<file path="config.mk">
export PLATFORM = ihp-sg13g2
export DESIGN_NAME = sf_access_arb
export DESIGN_NICKNAME = d
export VERILOG_FILES = /design/src/rtl/sf_access_arb.sv
export SDC_FILE = /design/constraint.sdc
export NUM_CORES = 1
export LEC_CHECK = 0
export ABC_AREA = 1
export BUFFER_PORTS_ARGS = -buffer_cell sg13g2_buf_2
export CAP_MARGIN = 20
export CELL_PAD_IN_SITES_DETAIL_PLACEMENT = 1
export CELL_PAD_IN_SITES_GLOBAL_PLACEMENT = 2
export CORE_AREA = 24 24 183 186
export DETAILED_ROUTE_END_ITERATION = 10
export DIE_AREA = 0 0 207 210
export GPL_TIMING_DRIVEN = 0
export MAX_ROUTING_LAYER = Metal4
export PLACE_DENSITY = 0.95
export SYNTH_ARGS = -nofsm -noshare
export SYNTH_HDL_FRONTEND = slang
export SYNTH_SLANG_ARGS = --single-unit
</file>
<file path="constraint.sdc">
create_clock -name clk -period 5.3 [get_ports clk]
set_clock_uncertainty 0.1 [all_clocks]
set_input_delay 0.53 -clock clk [delete_from_list [all_inputs] [get_ports clk]]
set_output_delay 0.53 -clock clk [all_outputs]
set_load 0.02 [all_outputs]
</file>
<file path="src/rtl/sf_access_arb.sv">
// Snoop-filter array access sequencer: arbitrates POCQ lookups against SF updates
// on a single-ported tag/state/vector array and returns registered lookup results.
module sf_access_arb #(
  parameter int SET_W      = 7,
  parameter int TAG_W      = 35,
  parameter int STATE_W    = 3,
  parameter int NUM_RN     = 4,
  parameter int ID_W       = 4,
  parameter int STARVE_MAX = 4
) (
  input  logic               clk,
  input  logic               rst,
  input  logic               lkp_valid,
  output logic               lkp_ready,
  input  logic [SET_W-1:0]   lkp_set,
  input  logic [TAG_W-1:0]   lkp_tag,
  input  logic [ID_W-1:0]    lkp_id,
  input  logic               upd_valid,
  output logic               upd_ready,
  input  logic [SET_W-1:0]   upd_set,
  input  logic [TAG_W-1:0]   upd_tag,
  input  logic [STATE_W-1:0] upd_state,
  input  logic [NUM_RN-1:0]  upd_vec,
  output logic               arr_rd_en,
  output logic [SET_W-1:0]   arr_rd_set,
  input  logic [TAG_W-1:0]   arr_rd_tag,
  input  logic [STATE_W-1:0] arr_rd_state,
  input  logic [NUM_RN-1:0]  arr_rd_vec,
  output logic               arr_wr_en,
  output logic [SET_W-1:0]   arr_wr_set,
  output logic [TAG_W-1:0]   arr_wr_tag,
  output logic [STATE_W-1:0] arr_wr_state,
  output logic [NUM_RN-1:0]  arr_wr_vec,
  output logic               res_valid,
  input  logic               res_ready,
  output logic               res_hit,
  output logic [STATE_W-1:0] res_state,
  output logic [NUM_RN-1:0]  res_vec,
  output logic [ID_W-1:0]    res_id
);

  localparam int CNT_W = $clog2(STARVE_MAX + 1);

  typedef enum logic [2:0] {IDLE, RD, CMP, RSP, WR} state_t;

  state_t           state, next_state;
  logic [CNT_W-1:0] starve_cnt;
  logic             starved;
  logic             grant_upd, grant_lkp;
  logic             rd_hit;
  logic [TAG_W-1:0] lkp_tag_q;
  logic [ID_W-1:0]  lkp_id_q;

  assign starved   = (starve_cnt == CNT_W'(STARVE_MAX));
  assign rd_hit    = (arr_rd_tag == lkp_tag_q) && (arr_rd_state != '0);
  assign upd_ready = grant_upd;
  assign lkp_ready = grant_lkp;

  always_ff @(posedge clk or posedge rst) begin
    if (rst) state <= IDLE;
    else     state <= next_state;
  end

  // Grants are gated by rst so the ready outputs also read 0 while reset is held.
  always_comb begin
    next_state = state;
    grant_upd  = 1'b0;
    grant_lkp  = 1'b0;
    unique case (state)
      IDLE: begin
        if (!rst) begin
          if (upd_valid && !(lkp_valid && starved)) begin
            grant_upd  = 1'b1;
            next_state = WR;
          end else if (lkp_valid) begin
            grant_lkp  = 1'b1;
            next_state = RD;
          end
        end
      end
      RD:      next_state = CMP;
      CMP:     next_state = RSP;
      RSP:     if (res_ready) next_state = IDLE;
      WR:      next_state = IDLE;
      default: next_state = IDLE;
    endcase
  end

  always_ff @(posedge clk or posedge rst) begin
    if (rst) begin
      starve_cnt   <= '0;
      arr_rd_en    <= 1'b0;
      arr_rd_set   <= '0;
      lkp_tag_q    <= '0;
      lkp_id_q     <= '0;
      arr_wr_en    <= 1'b0;
      arr_wr_set   <= '0;
      arr_wr_tag   <= '0;
      arr_wr_state <= '0;
      arr_wr_vec   <= '0;
      res_valid    <= 1'b0;
      res_hit      <= 1'b0;
      res_state    <= '0;
      res_vec      <= '0;
      res_id       <= '0;
    end else begin
      if (grant_lkp)
        starve_cnt <= '0;
      else if (grant_upd && lkp_valid && !starved)
        starve_cnt <= starve_cnt + CNT_W'(1);

      arr_rd_en <= grant_lkp;
      if (grant_lkp) begin
        arr_rd_set <= lkp_set;
        lkp_tag_q  <= lkp_tag;
        lkp_id_q   <= lkp_id;
      end

      arr_wr_en <= grant_upd;
      if (grant_upd) begin
        arr_wr_set   <= upd_set;
        arr_wr_tag   <= upd_tag;
        arr_wr_state <= upd_state;
        arr_wr_vec   <= upd_vec;
      end

      if (state == CMP) begin
        res_valid <= 1'b1;
        res_hit   <= rd_hit;
        res_state <= rd_hit ? arr_rd_state : '0;
        res_vec   <= rd_hit ? arr_rd_vec : '0;
        res_id    <= lkp_id_q;
      end else if (state == RSP && res_ready) begin
        res_valid <= 1'b0;
      end
    end
  end

endmodule

</file>
==> flow_metrics.py <==
metrics = {
    "status": {
        "outcome": "finished with violations",
        "violations": "fanout limit",
    },
    "die": {
        "die_w_um": 207,
        "tap_cells": 0,
        "placementRows": 42,
        "fp.dieH_um": 210,
        "die_area_um2": 43500,
        "core-area_um2": 25200,
        "io_pins": 215,
        "start_util": 0.354,
    },
    "run": {
        "maxCapViolCount": 0,
    },
    "placed_design": {
        "dp_hpwl_um": 19200,
        "gp_congestion": 0.708,
        "dpl-instance-area_um2": 11100,
        "portBuffers": 214,
        "dp_worst_setup_slack_ns": 2.58,
    },
    "yosys": {
        "synth_ff_type": "dfrbpq_1",
        "synthTopCellsByArea": "dfrbpq_1 (64%), mux2_1 (20%), xnor2_1 (4.4%), nand2_1 (2.9%), xor2_1 (1.5%)",
        "synth_top_area_frac": 0.637,
        "yosysSeqAreaShare": 0.637,
        "yosysTopAreaCell": "dfrbpq_1",
        "yosysMostFrequentCell": "dfrbpq_1",
        "ys_types": 26,
        "synthesis.area_um2": 8920,
        "syn_inst": 358,
        "synth-seq-cells": 116,
        "syn_avg_cell_area_um2": 24.9,
        "synth_warnings": 1,
        "ys_top_cells_by_count": "dfrbpq_1 (116), mux2_1 (97), nand2_1 (36)",
        "syn_nets": 500,
    },
    "detailed_routing": {
        "firstDrtPassIters": 4,
        "drc": 0,
        "drt_iter0_drc": 122,
        "vias": 3619,
        "drt-total-wl_um": 23700,
        "ant_nets": 0,
        "wl_per_cell_um": 35.8,
        "via_per_inst": 5.46,
    },
    "grt": {
        "grt_max_degree": 17,
        "grt_pass1_vias": 4191,
        "grt-ovfl-total": 0,
        "antenna_found_initial": 0,
        "grt_first_pass_wirelength_um": 34600,
        "grt_use_total": 0.101,
    },
    "critical_path": {
        "criticalPathCategory": "input port to primary output",
        "crit_fanout": 8,
        "arrival_ns": 2.03,
        "endpoint_kind": "primary output",
        "crit_required_ns": 4.67,
        "critPathLaunchType": "input port",
    },
    "sta": {
        "final.setup.tns_ns": 0,
        "hold_viol": 0,
        "worst_pin_slew_ns": 0.332,
        "drv_fanout": 1,
        "max_freq_mhz": 376,
        "fin_ws_ns": 2.64,
        "rsz0062_at_grt": "no",
        "layout_min_cycle_time_ns": 2.66,
        "setup_violations": 0,
        "relSlewSlack": 0.868,
        "slew_viol_final": 0,
        "period_share": 0.502,
    },
    "cells_and_area": {
        "drive_gt1_frac": 0.424,
        "num_antenna_cells": 0,
        "stdcell_area_um2": 12700,
        "syn_to_final_growth_pct": 41.8,
        "nNetsFinal": 795,
        "final_util": 0.502,
    },
    "clocking": {
        "cts_resized": 0,
        "numCtsBuffers": 49,
        "ctsHoldBuffers": 0,
        "h-tree-depth": 5,
        "cts_tree": "done",
        "clkSlewWorstSetupHoldPaths_ns": 0.02,
        "cts-root-buf": "buf_8",
        "cts_setup_buffers": 0,
        "max-clock-path-buffers": 3,
        "insertion_delay_ns": 0.36,
        "clock-sinks": 116,
    },
    "pwr": {
        "peakVddDrop_v": 0.00244,
        "p_clk_frac": 0.317,
        "powerDensity_nw_per_um2": 312,
        "power.switching_mw": 0.891,
        "swShare": 0.225,
        "seqPwrFrac": 0.474,
        "p_leak_nw": 833,
        "combPwrFrac": 0.209,
        "intPower_mw": 3.06,
    },
    "min_path": {
        "hp-class": "flip-flop to flip-flop",
    },
}
[worst max-delay path: stages]
cell,delay (ns)
buf_2,0.06
inv_1,0.09
buf_1,0.23
buf_1,0.25
nand3_1,0.15
inv_2,0.09
nand2_2,0.09
buf_8,0.10
buf_1,0.19
inv_1,0.12
buf_2,0.13
[per-stage QoR]
stage	std cells	power, mW	hold WS (ns)
2_1_floorplan	358	2.37	0.169
3_3_place_gp	572	2.67	0.180
3_5_place_dp	602	2.72	0.187
4_1_cts	663	3.99	0.195
5_1_grt	663	4.12	0.182
6_report	663	3.95	0.188
[final cells by class]
cell class	instances	area, um2
buffer	12	169
fill	1611	12600
clock buffer	49	1500
sequential	116	5680
multi-input combinational	217	2990
inverter	13	78.0
timing repair buffer	244	2160
clock inverter	12	65.3
[flip-flops by register name (all words and copies together) (netlist names)]
name / count
arr_wr_state: 3
arr_rd_set: 7
lkp_tag_q: 35
res_hit: 1
res_state: 3
arr_wr_vec: 4
arr_wr_en: 1
starve_cnt: 3
res_vec: 4
arr_rd_en: 1
res_valid: 1
lkp_id_q: 4
arr_wr_set: 7
res_id: 4
arr_wr_tag: 35
state: 3
[cell families (layout without fill, tap and decap cells)]
| logic type | count (synthesis) | after routing | synth area share |
|---|---|---|---|
| AND/OR/NAND/NOR | 73 | 73 | 0.0677 |
| multiplexers | 97 | 97 | 0.197 |
| XOR/XNOR | 36 | 36 | 0.0586 |
| flip-flops | 116 | 116 | 0.637 |
| AO/OA/AOI/OAI | 11 | 11 | 0.0120 |
| buffers and inverters | 25 | 330 | 0.0277 |
[cells in the final DEF (no fill, tap or decap), types with 2 or more instances in the layout]
cell type	Yosys	final
buf_1	0	30
a21oi_1	4	4
xnor2_1	27	27
nor3_1	4	4
mux2_1	97	97
nor2b_1	2	2
dfrbpq_1	116	116
inv_1	11	23
nor2_1	11	11
buf_2	6	220
buf_4	3	3
xor2_1	9	9
nand2b_1	2	2
buf_8	3	36
buf_16	0	16
o21ai_1	4	4
a22oi_1	2	2
nor3_2	2	2
nand3_1	11	11
nand2_1	36	36
[path summary, 6_finish.rpt]
kind,startpoint,to,slack [ns],cells past startpoint
setup / recovery,rst,lkp_ready,2.64,11
hold / removal,res_state[0],res_state[0],0.19,2
setup reg to reg,state[0],lkp_tag_q[11],3.55,10
hold reg to reg,res_state[0],res_state[0],0.19,2
max in group asynchronous,rst,arr_wr_vec[1],3.93,5
min in group asynchronous,rst,arr_wr_tag[30],0.55,3
[metal layers]
metal   routed length [um]  global-route usage  share of wire  vias up
Metal5                   0                   -              0        -
Metal4                 116            0.000796         0.0049        0
Metal3               10100               0.111           0.42       20
Metal2               13600               0.188           0.57     1679
Metal1                   -                   -              -     1920
[power groups by stage]
stage / sequential (mW) / clock, mW / combinational [mW]
2_1_floorplan: 1.98 / 0 / 0.386
3_3_place_gp: 1.87 / 0 / 0.797
3_5_place_dp: 1.88 / 0 / 0.838
4_1_cts: 1.88 / 1.27 / 0.843
5_1_grt: 1.91 / 1.32 / 0.898
6_report: 1.87 / 1.25 / 0.827
(Power assumes the default switching activity.)
